==> config.mk <==
export PLATFORM = ihp-sg13g2
export DESIGN_NAME = trap_sequencer_flat
export DESIGN_NICKNAME = d
export VERILOG_FILES = /design/src/rtl/trap_sequencer_if.sv /design/src/rtl/trap_sequencer.sv /design/src/flat_wrapper.sv
export SDC_FILE = /design/constraint.sdc
export NUM_CORES = 1
export LEC_CHECK = 0
export BUFFER_PORTS_ARGS = -buffer_cell sg13g2_buf_2
export CORE_ASPECT_RATIO = 1.1
export CORE_MARGIN = 22
export CORE_UTILIZATION = 35
export CTS_BUF_LIST = sg13g2_buf_16
export CTS_CLUSTER_DIAMETER = 50
export CTS_CLUSTER_SIZE = 4
export DETAILED_ROUTE_END_ITERATION = 10
export SYNTH_ARGS = -nofsm -noshare
export SYNTH_HDL_FRONTEND = slang
export SYNTH_SLANG_ARGS = --single-unit
==> constraint.sdc <==
create_clock -name clk -period 1.1 [get_ports clk]
set_clock_uncertainty 0.2 [all_clocks]
set_input_delay 0.11 -clock clk [delete_from_list [all_inputs] [get_ports clk]]
set_output_delay 0.11 -clock clk [all_outputs]
set_load 0.05 [all_outputs]
==> src/rtl/trap_sequencer_if.sv <==
// Bus-side signal bundle for trap_sequencer: decode/opcode inputs and
// mapper-facing trap/control outputs.
interface trap_sequencer_if;
  logic       m1_n;
  logic       io_violation;
  logic       irq_sys_n;
  logic       ctrl_wr;
  logic [2:0] ctrl_data;
  logic       retn_fetch;
  logic       clr_stat;
  logic       virtual_enable;
  logic       trans_dir;
  logic       trap_state;
  logic       capture_addr;
  logic       nmi_n;
  logic       irq_n;
  logic       overrun;
  logic [3:0] trap_count;
  logic       wdt_fire;

  modport master (
    output m1_n, io_violation, irq_sys_n, ctrl_wr, ctrl_data, retn_fetch, clr_stat,
    input  virtual_enable, trans_dir, trap_state, capture_addr, nmi_n, irq_n,
           overrun, trap_count, wdt_fire
  );

  modport slave (
    input  m1_n, io_violation, irq_sys_n, ctrl_wr, ctrl_data, retn_fetch, clr_stat,
    output virtual_enable, trans_dir, trap_state, capture_addr, nmi_n, irq_n,
           overrun, trap_count, wdt_fire
  );
endinterface

==> src/rtl/trap_sequencer.sv <==
// Hypervisor trap entry/exit sequencer for the MegaMapper CPLD.
// Define TRAP_WATCHDOG_EN to add the TRAPPED-state watchdog (WDT_CYCLES).
module trap_sequencer #(
  parameter int NMI_WIDTH = 4,
  parameter int EXIT_M1   = 1
`ifdef TRAP_WATCHDOG_EN
  , parameter int WDT_CYCLES = 65535
`endif
) (
  input logic        clk,
  input logic        reset,
  trap_sequencer_if.slave bus
);

  localparam int NMI_BITS = (NMI_WIDTH > 1) ? $clog2(NMI_WIDTH) : 1;
  localparam logic [NMI_BITS-1:0] NMI_LAST    = NMI_BITS'(NMI_WIDTH - 1);
  localparam logic [2:0]          EXIT_TARGET = 3'(EXIT_M1);

  typedef enum logic [2:0] {IDLE, CAPTURE, NMI, TRAPPED, EXIT} state_t;

  state_t              state, state_next;
  logic [NMI_BITS-1:0] nmi_cnt, nmi_cnt_next;
  logic [2:0]          m1_cnt, m1_cnt_next;
  logic                viol_q, m1_q;
  logic                virtual_enable, force_irq, trans_dir;
  logic                overrun, capture_addr, nmi_n, trap_state, irq_n;
  logic [3:0]          trap_count;
  logic                trap_start, wdt_expire, force_next, trap_next;
  logic                viol_edge, m1_fall;

`ifdef TRAP_WATCHDOG_EN
  localparam logic [15:0] WDT_LAST = 16'(WDT_CYCLES - 1);
  logic [15:0] wdt_cnt, wdt_cnt_next;
  logic        wdt_fire_q;
`endif

  assign viol_edge = bus.io_violation & ~viol_q;
  assign m1_fall   = ~bus.m1_n & m1_q;

  always_ff @(posedge clk) begin
    if (reset) begin
      state   <= IDLE;
      nmi_cnt <= '0;
      m1_cnt  <= '0;
`ifdef TRAP_WATCHDOG_EN
      wdt_cnt <= '0;
`endif
    end else begin
      state   <= state_next;
      nmi_cnt <= nmi_cnt_next;
      m1_cnt  <= m1_cnt_next;
`ifdef TRAP_WATCHDOG_EN
      wdt_cnt <= wdt_cnt_next;
`endif
    end
  end

  always_comb begin
    state_next   = state;
    nmi_cnt_next = nmi_cnt;
    m1_cnt_next  = m1_cnt;
    trap_start   = 1'b0;
    wdt_expire   = 1'b0;
`ifdef TRAP_WATCHDOG_EN
    wdt_cnt_next = wdt_cnt;
`endif
    case (state)
      IDLE: begin
        // virtual_enable is the registered value, so a same-cycle ctrl_wr does not count
        if (viol_edge && virtual_enable) begin
          trap_start = 1'b1;
          state_next = CAPTURE;
        end
      end
      CAPTURE: begin
        state_next   = NMI;
        nmi_cnt_next = '0;
      end
      NMI: begin
        if (nmi_cnt == NMI_LAST) begin
          state_next = TRAPPED;
`ifdef TRAP_WATCHDOG_EN
          wdt_cnt_next = '0;
`endif
        end else begin
          nmi_cnt_next = nmi_cnt + 1'b1;
        end
      end
      TRAPPED: begin
        if (bus.retn_fetch) begin
          state_next  = EXIT;
          m1_cnt_next = '0;
        end
`ifdef TRAP_WATCHDOG_EN
        else if (wdt_cnt == WDT_LAST) begin
          wdt_expire = 1'b1;
          state_next = IDLE;
        end else begin
          wdt_cnt_next = wdt_cnt + 16'd1;
        end
`endif
      end
      EXIT: begin
        if (m1_fall) begin
          if (m1_cnt + 3'd1 == EXIT_TARGET) state_next = IDLE;
          else m1_cnt_next = m1_cnt + 3'd1;
        end
      end
      default: state_next = IDLE;
    endcase
    force_next = bus.ctrl_wr ? bus.ctrl_data[1] : force_irq;
    trap_next  = state_next inside {NMI, TRAPPED, EXIT};
  end

  // Outputs are registered from next-state so they line up with the state change
  always_ff @(posedge clk) begin
    if (reset) begin
      viol_q         <= 1'b0;
      m1_q           <= 1'b1;
      virtual_enable <= 1'b0;
      force_irq      <= 1'b0;
      trans_dir      <= 1'b0;
      overrun        <= 1'b0;
      trap_count     <= '0;
      capture_addr   <= 1'b0;
      nmi_n          <= 1'b1;
      trap_state     <= 1'b0;
      irq_n          <= 1'b1;
    end else begin
      viol_q <= bus.io_violation;
      m1_q   <= bus.m1_n;
      if (bus.ctrl_wr) begin
        virtual_enable <= bus.ctrl_data[0];
        force_irq      <= bus.ctrl_data[1];
        trans_dir      <= bus.ctrl_data[2];
      end
      if (wdt_expire) virtual_enable <= 1'b0;
      // Set events take priority over clr_stat
      if (trap_start) begin
        if (trap_count != 4'd15) trap_count <= trap_count + 4'd1;
      end else if (bus.clr_stat) begin
        trap_count <= '0;
      end
      if ((viol_edge && state != IDLE) || wdt_expire) overrun <= 1'b1;
      else if (bus.clr_stat) overrun <= 1'b0;
      capture_addr <= (state_next == CAPTURE);
      nmi_n        <= (state_next != NMI);
      trap_state   <= trap_next;
      irq_n        <= trap_next ? bus.irq_sys_n : ~force_next;
    end
  end

`ifdef TRAP_WATCHDOG_EN
  always_ff @(posedge clk) begin
    if (reset) wdt_fire_q <= 1'b0;
    else       wdt_fire_q <= wdt_expire;
  end
  assign bus.wdt_fire = wdt_fire_q;
`else
  assign bus.wdt_fire = 1'b0;
`endif

  assign bus.virtual_enable = virtual_enable;
  assign bus.trans_dir      = trans_dir;
  assign bus.trap_state     = trap_state;
  assign bus.capture_addr   = capture_addr;
  assign bus.nmi_n          = nmi_n;
  assign bus.irq_n          = irq_n;
  assign bus.overrun        = overrun;
  assign bus.trap_count     = trap_count;

endmodule
==> src/flat_wrapper.sv <==
// flat-port wrapper written by rule: the top's interface ports become plain ports
module trap_sequencer_flat 
#(
  parameter int NMI_WIDTH = 4,
  parameter int EXIT_M1   = 1

)
  (clk, reset, bus_m1_n, bus_io_violation, bus_irq_sys_n, bus_ctrl_wr, bus_ctrl_data, bus_retn_fetch, bus_clr_stat, bus_virtual_enable, bus_trans_dir, bus_trap_state, bus_capture_addr, bus_nmi_n, bus_irq_n, bus_overrun, bus_trap_count, bus_wdt_fire);
  trap_sequencer_if bus_i ();
  input logic clk;
  input logic reset;
  input wire logic [$bits(bus_i.m1_n)-1:0] bus_m1_n;
  input wire logic [$bits(bus_i.io_violation)-1:0] bus_io_violation;
  input wire logic [$bits(bus_i.irq_sys_n)-1:0] bus_irq_sys_n;
  input wire logic [$bits(bus_i.ctrl_wr)-1:0] bus_ctrl_wr;
  input wire logic [$bits(bus_i.ctrl_data)-1:0] bus_ctrl_data;
  input wire logic [$bits(bus_i.retn_fetch)-1:0] bus_retn_fetch;
  input wire logic [$bits(bus_i.clr_stat)-1:0] bus_clr_stat;
  output wire logic [$bits(bus_i.virtual_enable)-1:0] bus_virtual_enable;
  output wire logic [$bits(bus_i.trans_dir)-1:0] bus_trans_dir;
  output wire logic [$bits(bus_i.trap_state)-1:0] bus_trap_state;
  output wire logic [$bits(bus_i.capture_addr)-1:0] bus_capture_addr;
  output wire logic [$bits(bus_i.nmi_n)-1:0] bus_nmi_n;
  output wire logic [$bits(bus_i.irq_n)-1:0] bus_irq_n;
  output wire logic [$bits(bus_i.overrun)-1:0] bus_overrun;
  output wire logic [$bits(bus_i.trap_count)-1:0] bus_trap_count;
  output wire logic [$bits(bus_i.wdt_fire)-1:0] bus_wdt_fire;
  assign bus_i.m1_n = bus_m1_n;
  assign bus_i.io_violation = bus_io_violation;
  assign bus_i.irq_sys_n = bus_irq_sys_n;
  assign bus_i.ctrl_wr = bus_ctrl_wr;
  assign bus_i.ctrl_data = bus_ctrl_data;
  assign bus_i.retn_fetch = bus_retn_fetch;
  assign bus_i.clr_stat = bus_clr_stat;
  assign bus_virtual_enable = bus_i.virtual_enable;
  assign bus_trans_dir = bus_i.trans_dir;
  assign bus_trap_state = bus_i.trap_state;
  assign bus_capture_addr = bus_i.capture_addr;
  assign bus_nmi_n = bus_i.nmi_n;
  assign bus_irq_n = bus_i.irq_n;
  assign bus_overrun = bus_i.overrun;
  assign bus_trap_count = bus_i.trap_count;
  assign bus_wdt_fire = bus_i.wdt_fire;
  trap_sequencer #(.NMI_WIDTH(NMI_WIDTH), .EXIT_M1(EXIT_M1)) u_core (.clk(clk), .reset(reset), .bus(bus_i));
endmodule
==> results.yml, run 1 <==
run_status:
  status: "finished, violations left"
  violations: "hold timing, setup timing"
power_and_ir_drop:
  p_leak_nw: 175.2
  design_power_total_w: 0.002132
  vdd_drop_max_uv: 44260
  powerDensity_mw_per_mm2: 743.8
timing:
  max_freq_mhz: 908.2
  worst_pin_slew_ps: 207.9
  finalMaxSlewViolations: 0
  timing.slew.headroom_pct: 91.71
  period_minus_slack_ps: 1101
  hold_viol: 1
  worst_slack_ps: -1.095
  worst_hold_slack_ps: -35.44
  setup_viol_count_final: 1
  drv_fanout: 0
  rsz0062_at_grt: "true"
  final.period_utilization_pct: 100.1
die:
  fp-row-count: 20
  core_mm2: 0.005371
  die_y_um: 122.6
  ios: 23
  die_x_um: 115.4
  start_util_pct: 36.55
  dieArea_mm2: 0.01414
  n_tap_cell: 0
route:
  vias: 999
  drt_iter0_drc: 33
  dr.pass1.iters: 4
  vias_per_cell: 5.258
  drcViolationCount: 0
  wl_um: 3703
  ant_nets: 0
  routedWlPerCell_um: 19.49
clock_tree:
  h-tree-depth: 2
  clk_latency_ps: 130
  clockBufferDepth: 2
  cts.sinks: 22
  clkTransAtPathRegs_ps: 20
  cts_tree: "done"
  cts_buffers: 5
  cts_root_buf: "buf_16"
cells_and_area:
  antenna-diode-count: 0
  final_area_mm2: 0.002867
  syn_to_final_growth_pct: 46.03
  final_core_util_pct: 53.38
  drive_gt1_share_pct: 25.79
  final_nets: 200
placed_design:
  port_buffers: 21
  dpl.hpwl_um: 2721
  place.gp.congestion: 0.5210
  placed_cell_area_mm2: 0.002366
  place_ws_ps: -3.058
worst_hold_path:
  hold_path_class: "input pin to flip-flop"
worst_setup_path:
  cpMaxStageDelayCell: "dfrbpq_2"
  path_max_fanout: 4
  max_stage_delay_ps: 190
  path_class: "flip-flop to flip-flop"
  critPathLaunchType: "flip-flop"
  critPathRequiredTime_ps: 910
  path_cells: "or2_2 > or3_1 > a221oi_1 > nor2b_1"
  worstPathArrival_ps: 910
  setup.worst_path.end_class: "flip-flop"
global_route:
  antenna_found_initial: 0
  grt_usage_pct: 3.828
  overflow: 0
  grt_pass1_vias: 1009
  grt_pass1_wl_um: 6048
  grt_max_degree: 9
synth:
  synth_cell_types: 27
  synthTopCellsByCount: "22 x dfrbpq_1, 13 x a21oi_1, 11 x nand2_1"
  synthCells: 115
  ys.flop_type: "dfrbpq_1"
  syn_avg_cell_area_um2: 17.07
  ys_seq_area_share_pct: 54.90
  ys_top_cells_by_area: "dfrbpq_1 55%, a21oi_1 6.0%, nand2_1 4.1%"
  synth-seq-cells: 22
  yosys_warnings: 1
  synth_top_area_share_pct: 54.90
  syn_area_mm2: 0.001963
  yosysMostFrequentCell: "dfrbpq_1"
  synth_largest_area_cell: "dfrbpq_1"
flow_run:
  maxCapViolCount: 0
metrics by stage:
stage	instances	setup TNS (ps)
2_1_floorplan	136	-25.46
6_report	190	-1.095
5_1_grt	190	-233.0
4_1_cts	181	-12.45
3_3_place_gp	165	0
3_5_place_dp	165	-5.494
layout make-up:
class	instances	area (um2)
timing repair buffer	51	497.1
inverter	4	21.77
multi-input combinational	82	847.3
sequential	22	1090
tie	23	166.9
clock buffer	5	226.8
clock inverter	3	16.33
fill	307	2504
where the power goes:
group          internal, W  switching [W]  total, W
registers          0.00110     0.00000597   0.00110
logic            0.0000503      0.0000655  0.000116
clock network     0.000669       0.000244  0.000913
total              0.00182       0.000315   0.00213
worst paths after layout:
path	slack [ps]	start	end	depth (start not counted)
max reg2reg	-1	u_core.state[1]	u_core.bus.trap_count[1]	4
min	-40	reset	u_core.state[1]	2
max	-1	u_core.state[1]	u_core.bus.trap_count[1]	4
min reg2reg	100	u_core.bus.overrun	u_core.bus.overrun	2
worst max-delay path, delay by kind of cell (launching register included):
kind	cells	cell delay (ps)
AOI/OAI and AO/OA	1	150
DFF	1	190
and+or+nand+nor	3	440
registers in the layout, indices dropped and copies added, names as in the netlist:
register / cells
u_core.nmi_cnt: 2
u_core.viol_q: 1
u_core.bus.capture_addr: 1
u_core.m1_q: 1
u_core.bus.trap_state: 1
u_core.state: 3
u_core.bus.trans_dir: 1
u_core.bus.trap_count: 4
u_core.bus.nmi_n: 1
u_core.bus.overrun: 1
u_core.bus.virtual_enable: 1
u_core.bus.irq_n: 1
u_core.force_irq: 1
u_core.m1_cnt: 3
what timing repair did:
| item | CTS | global route |
|---|---|---|
| hold endpoints to repair | 6 | 3 |
| setup buffers | 4 | 7 |
| endpoints found under the setup margin | 3 | 12 |
| pin swaps | 3 | 12 |
| resized for setup | 1 | 16 |
| hold buffers | 4 | 2 |
kinds of logic after synthesis:
logic type / share of synthesized area (%)
AO/OA/AOI/OAI: 11.18
buffers and inverters: 4.159
flip-flops: 54.90
multiplexers: 1.848
other: 0.7394
AND/OR/NAND/NOR: 27.17
routing by layer:
| metal | routed length [um] | GRT usage [%] | vias up |
|---|---|---|---|
| Metal3 | 1528 | 5.733 | 28 |
| Metal1 | - | - | 541 |
| Metal2 | 2010 | 10.14 | 428 |
| Metal4 | 162 | 0 | 2 |
| Metal5 | 1 | 0 | - |
cell usage in the layout (no fill, tap or decap), drive strengths merged, types with 3 or more instances in the layout:
cell,netlist,final
nor2,8,8
nor4,3,3
nand3,5,5
tiehi,1,22
buf,5,50
dlygate4sd3,0,6
or2,5,5
dfrbpq,22,22
and2,3,3
inv,4,7
nand2,11,11
a221oi,3,3
nor2b,6,6
a21oi,13,13
nor3,3,3
nand2b,7,7
o21ai,5,5
No activity file was read; power rests on OpenSTA's default activity.
==> run 2: changes to the inputs <==
- CORE_UTILIZATION: 35 -> 25
- CTS_CLUSTER_SIZE: 4 -> unset
==> results.yml, run 2 (synthesis gave the netlist of run 1 again) <==
timing:
  worst_hold_slack_ps: -45.68
  period_minus_slack_ps: 1125
  final.period_utilization_pct: 102.2
  finalMaxSlewViolations: 0
  worst_pin_slew_ps: 213.6
  worst_slack_ps: -24.68
  rsz0062_at_grt: "true"
  drv_fanout: 0
  timing.slew.headroom_pct: 91.48
  setup_viol_count_final: 2
  max_freq_mhz: 889.1
  hold_viol: 3
clock_tree:
  cts_root_buf: "buf_16"
  h-tree-depth: 2
  clkTransAtPathRegs_ps: 20
  clk_latency_ps: 130
  cts.sinks: 22
  cts_buffers: 5
  clockBufferDepth: 2
  holdBufCountCts: 4
  cts_tree: "done"
worst_setup_path:
  path_class: "flip-flop to flip-flop"
  path_max_fanout: 4
  path_buf_inv: 0
  reg2regPathDepth: 4
  worstPathArrival_ps: 940
  reg2reg_from: "u_core.state[2]"
  critPathLaunchType: "flip-flop"
  cpMaxStageDelayCell: "dfrbpq_2"
  critPathRequiredTime_ps: 920
  setup.worst_path.end_class: "flip-flop"
  path_delay_family: "simple AND/OR/NAND/NOR gates"
  path_cells: "nand2b_2 > or3_1 > a221oi_1 > nor2b_1"
  r2r_end: "u_core.bus.trap_count[1]"
  max_stage_delay_ps: 190
  ff2ff_setup_slack_ps: -20
route:
  drcViolationCount: 0
  dr.pass1.iters: 4
  ant_nets: 0
  vias: 934
  drt_iter0_drc: 23
  routedWlPerCell_um: 18.84
  vias_per_cell: 4.916
  wl_um: 3580
die:
  start_util_pct: 25.76
  dieArea_mm2: 0.01760
  core_mm2: 0.007620
  die_x_um: 128.5
  fp-row-count: 24
  ios: 23
  n_tap_cell: 0
  die_y_um: 136.9
global_route:
  grt_usage_pct: 2.962
  antenna_found_initial: 0
  grt_pass1_wl_um: 5450
  overflow: 0
  grt_pass1_vias: 915
  grt_max_degree: 8
cells_and_area:
  final_area_mm2: 0.002805
  layout_common_cells: "24 x buf_2, 23 x buf_1, 22 x tiehi, 17 x dfrbpq_1, 11 x nand2_1"
  top_register: "u_core.bus.trap_count"
  layout_commonest_cell: "buf_2"
  syn_to_final_growth_pct: 42.88
  largest_reg_flops: 4
  drive_gt1_share_pct: 23.68
  antenna-diode-count: 0
  final_nets: 200
  top_regs: "u_core.bus.trap_count x4, u_core.m1_cnt x3, u_core.state x3"
power_and_ir_drop:
  vdd_drop_max_uv: 3869
  design_power_total_w: 0.002147
  p_leak_nw: 315.8
  powerDensity_mw_per_mm2: 765.4
worst_hold_path:
  hold_end: "u_core.bus.trans_dir"
  hold_path_class: "input pin to flip-flop"
  whs_path_depth: 2
  hold_start: "reset"
run_status:
  status: "finished, violations left"
  violations: "hold timing, setup timing"
placed_design:
  place_ws_ps: -20.92
  dpl.hpwl_um: 2684
  placed_cell_area_mm2: 0.002388
  place.gp.congestion: 0.4893
  port_buffers: 21
flow_run:
  maxCapViolCount: 0
[run 2: changes by cell type in the layout (fill, tap and decap cells not counted), moves of 2 or more]
cell | before | now
buf_1 | 21 | 23
buf_2 | 22 | 24
buf_8 | 2 | 0
dfrbpq_1 | 15 | 17
dfrbpq_2 | 7 | 5
dlygate4sd3_1 | 6 | 4
[run 2: area by class of cell]
cell class                      instances  area [um2]
Inverter                                4       21.77
Clock buffer                            5       226.8
Tie cell                               23       166.9
Multi-Input combinational cell         82       836.4
Sequential cell                        22        1087
Clock inverter                          3       16.33
Timing Repair Buffer                   51       450.0
Fill cell                             487        4815
[run 2: timing repair]
item                                    in CTS  in global routing
endpoints found under the setup margin       3                 12
pin swaps                                    3                  8
gates resized for setup                      1                 11
setup buffers                                5                  3
endpoints found under the hold margin        5                  3
[run 2: power breakdown]
| part | internal, W | switching [W] | total [W] |
|---|---|---|---|
| combinational | 0.0000487 | 0.0000674 | 0.000116 |
| sequential | 0.00110 | 0.00000478 | 0.00110 |
| clock | 0.000670 | 0.000260 | 0.000929 |
[run 2: worst register-to-register path, stage delays in order (launching register included)]
cell      delay [ps]
dfrbpq_2         190
nand2b_2         140
or3_1            180
a221oi_1         180
nor2b_1          120
[run 2: per-layer routing]
layer   routed length [um]  global-route usage (%)  vias to the layer above  part of all wire (%)
Metal4                  26                       0                        0                  0.73
Metal2                2252                   8.119                      388                    63
Metal5                   0                       0                        -                     0
Metal3                1301                   4.138                        6                    36
Metal1                   -                       -                      540                     -
[run 2: stage by stage]
step	setup TNS [ps]	utilization, %	instances
after detailed placement	-27.93	31.33	170
after global placement	0	31.33	170
final	-32.83	36.81	190
after CTS	-21.61	35.88	187
after global routing	-268.3	36.81	190
after floorplan	-25.46	-	136
[run 2: worst max path at each step]
| stage | from | to | slack (ps) | depth (start not counted) |
|---|---|---|---|---|
| floorplan | u_core.bus.virtual_enable | u_core.bus.trap_count[1] | -30 | 4 |
| global placement | u_core.state[1] | u_core.m1_cnt[2] | 6 | 5 |
| detailed placement | u_core.state[0] | u_core.bus.trap_count[1] | -20 | 4 |
| CTS | u_core.state[0] | u_core.bus.trap_count[1] | -10 | 4 |
| global route | u_core.state[0] | u_core.bus.trap_count[2] | -70 | 4 |
| finish | u_core.state[2] | u_core.bus.trap_count[1] | -20 | 4 |
==> run 3: changes to the inputs <==
- RECOVER_POWER: unset -> 100
==> results.yml, run 3 (synthesis gave the netlist of run 1 again) <==
route:
  drt_iter0_drc: 23
  vias: 931
  drcViolationCount: 0
  wl_um: 3578
  routedWlPerCell_um: 18.83
  vias_per_cell: 4.900
  dr.pass1.iters: 4
  ant_nets: 0
flow_run:
  maxCapViolCount: 0
clock_tree:
  clkTransAtPathRegs_ps: 20
  cts_root_buf: "buf_16"
  h-tree-depth: 2
  clk_latency_ps: 140
  cts.sinks: 22
  holdBufCountCts: 4
  cts_tree: "done"
  clockBufferDepth: 2
  cts_buffers: 5
cells_and_area:
  final_nets: 200
  final_cells: 190
  antenna-diode-count: 0
  final_core_util_pct: 36.64
  multi_input_area_um2: 836.4
  syn_to_final_growth_pct: 42.24
  layout_common_cells: "30 x buf_1, 22 x tiehi, 17 x buf_2, 17 x dfrbpq_1, 11 x nand2_1"
  num-fill-cells: 491
  top_register: "u_core.bus.trap_count"
  top_regs: "u_core.bus.trap_count x4, u_core.m1_cnt x3, u_core.state x3"
  drive_gt1_share_pct: 20.00
  layout_commonest_cell: "buf_1"
  largest_reg_flops: 4
  seqCellArea_mm2: 0.001087
timing:
  period_minus_slack_ps: 1127
  hold_viol: 3
  drv_fanout: 0
  rsz0062_at_grt: "true"
  timing.slew.headroom_pct: 90.98
  worst_pin_slew_ps: 226.2
  setup_viol_count_final: 2
  max_freq_mhz: 887.7
  final.period_utilization_pct: 102.4
  finalMaxSlewViolations: 0
  worst_slack_ps: -26.52
  worst_hold_slack_ps: -46.90
global_route:
  grt_max_degree: 8
  metal4_usage_pct: 0
  overflow: 0
  grt_pass1_vias: 915
  use_metal3_pct: 4.138
  antenna_found_initial: 0
  global_route.usage.metal2_pct: 8.119
  globalRoute.busiestLayer: "Metal2"
  grt_pass1_wl_um: 5450
  grt_usage_pct: 2.962
worst_setup_path:
  critPathRequiredTime_ps: 920
  critPathLaunchType: "flip-flop"
  path_max_fanout: 4
  worstPathArrival_ps: 940
  setup.worst_path.end_class: "flip-flop"
  path_class: "flip-flop to flip-flop"
die:
  die_x_um: 128.5
  dieArea_mm2: 0.01760
  die_y_um: 136.9
  core_mm2: 0.007620
  ios: 23
  fp-row-count: 24
  n_tap_cell: 0
  start_util_pct: 25.76
placed_design:
  place.gp.congestion: 0.4893
  port_buffers: 21
  place_ws_ps: -20.92
  dpl.cell_count: 170
  dpl.hpwl_um: 2684
run_status:
  status: "finished, violations left"
  violations: "hold timing, setup timing"
power_and_ir_drop:
  powerDensity_mw_per_mm2: 768.4
  p_leak_nw: 315.6
  vdd_drop_max_uv: 3869
worst_hold_path:
  hold_path_class: "input pin to flip-flop"
run 3: report_power, final:
part           internal [W]  switching, W
Clock              0.000670      0.000260
Sequential          0.00110    0.00000464
Combinational     0.0000471     0.0000673
run 3: worst paths after layout:
path                                    startpoint                       end  slack, ps  cells after the start
worst min register to register  u_core.bus.overrun        u_core.bus.overrun         90                      2
worst max-delay path               u_core.state[2]  u_core.bus.trap_count[1]        -30                      4
worst min-delay path                         reset      u_core.bus.trans_dir        -50                      2
worst max register to register     u_core.state[2]  u_core.bus.trap_count[1]        -30                      4
run 3: per-stage QoR:
step,power (W),cell area [um2],TNS [ps]
after floorplan,0.001174,2125,-25.46
after global placement,0.001205,2388,0
after detailed placement,0.001206,2388,-27.93
after CTS,0.002158,2734,-21.61
after global routing,0.002205,2792,-268.3
final,0.002146,2792,-31.50
run 3: worst max-delay path: stages, from the launching register on:
cell	delay, ps
dfrbpq_2	190
nand2b_2	130
or3_1	180
a221oi_1	180
nor2b_1	120
run 3: area by class of cell:
| cell class | instances | share of cell area, % |
|---|---|---|
| clock inverter | 3 | 0.5848 |
| sequential | 22 | 38.92 |
| clock buffer | 5 | 8.122 |
| multi-input combinational | 82 | 29.95 |
| tie | 23 | 5.978 |
| inverter | 4 | 0.7797 |
| timing repair buffer | 51 | 15.66 |
run 3: layer usage:
metal / routed length [um] / share of wire, %
Metal2: 2253 / 63
Metal5: 0 / 0
Metal4: 27 / 0.75
Metal3: 1297 / 36
run 3: timing repair:
action                                  4_1_cts  5_1_grt
resized for setup                             1       11
endpoints found under the hold margin         5        3
endpoints found under the setup margin        3       12
pin swaps                                     3        8
setup buffers                                 5        3
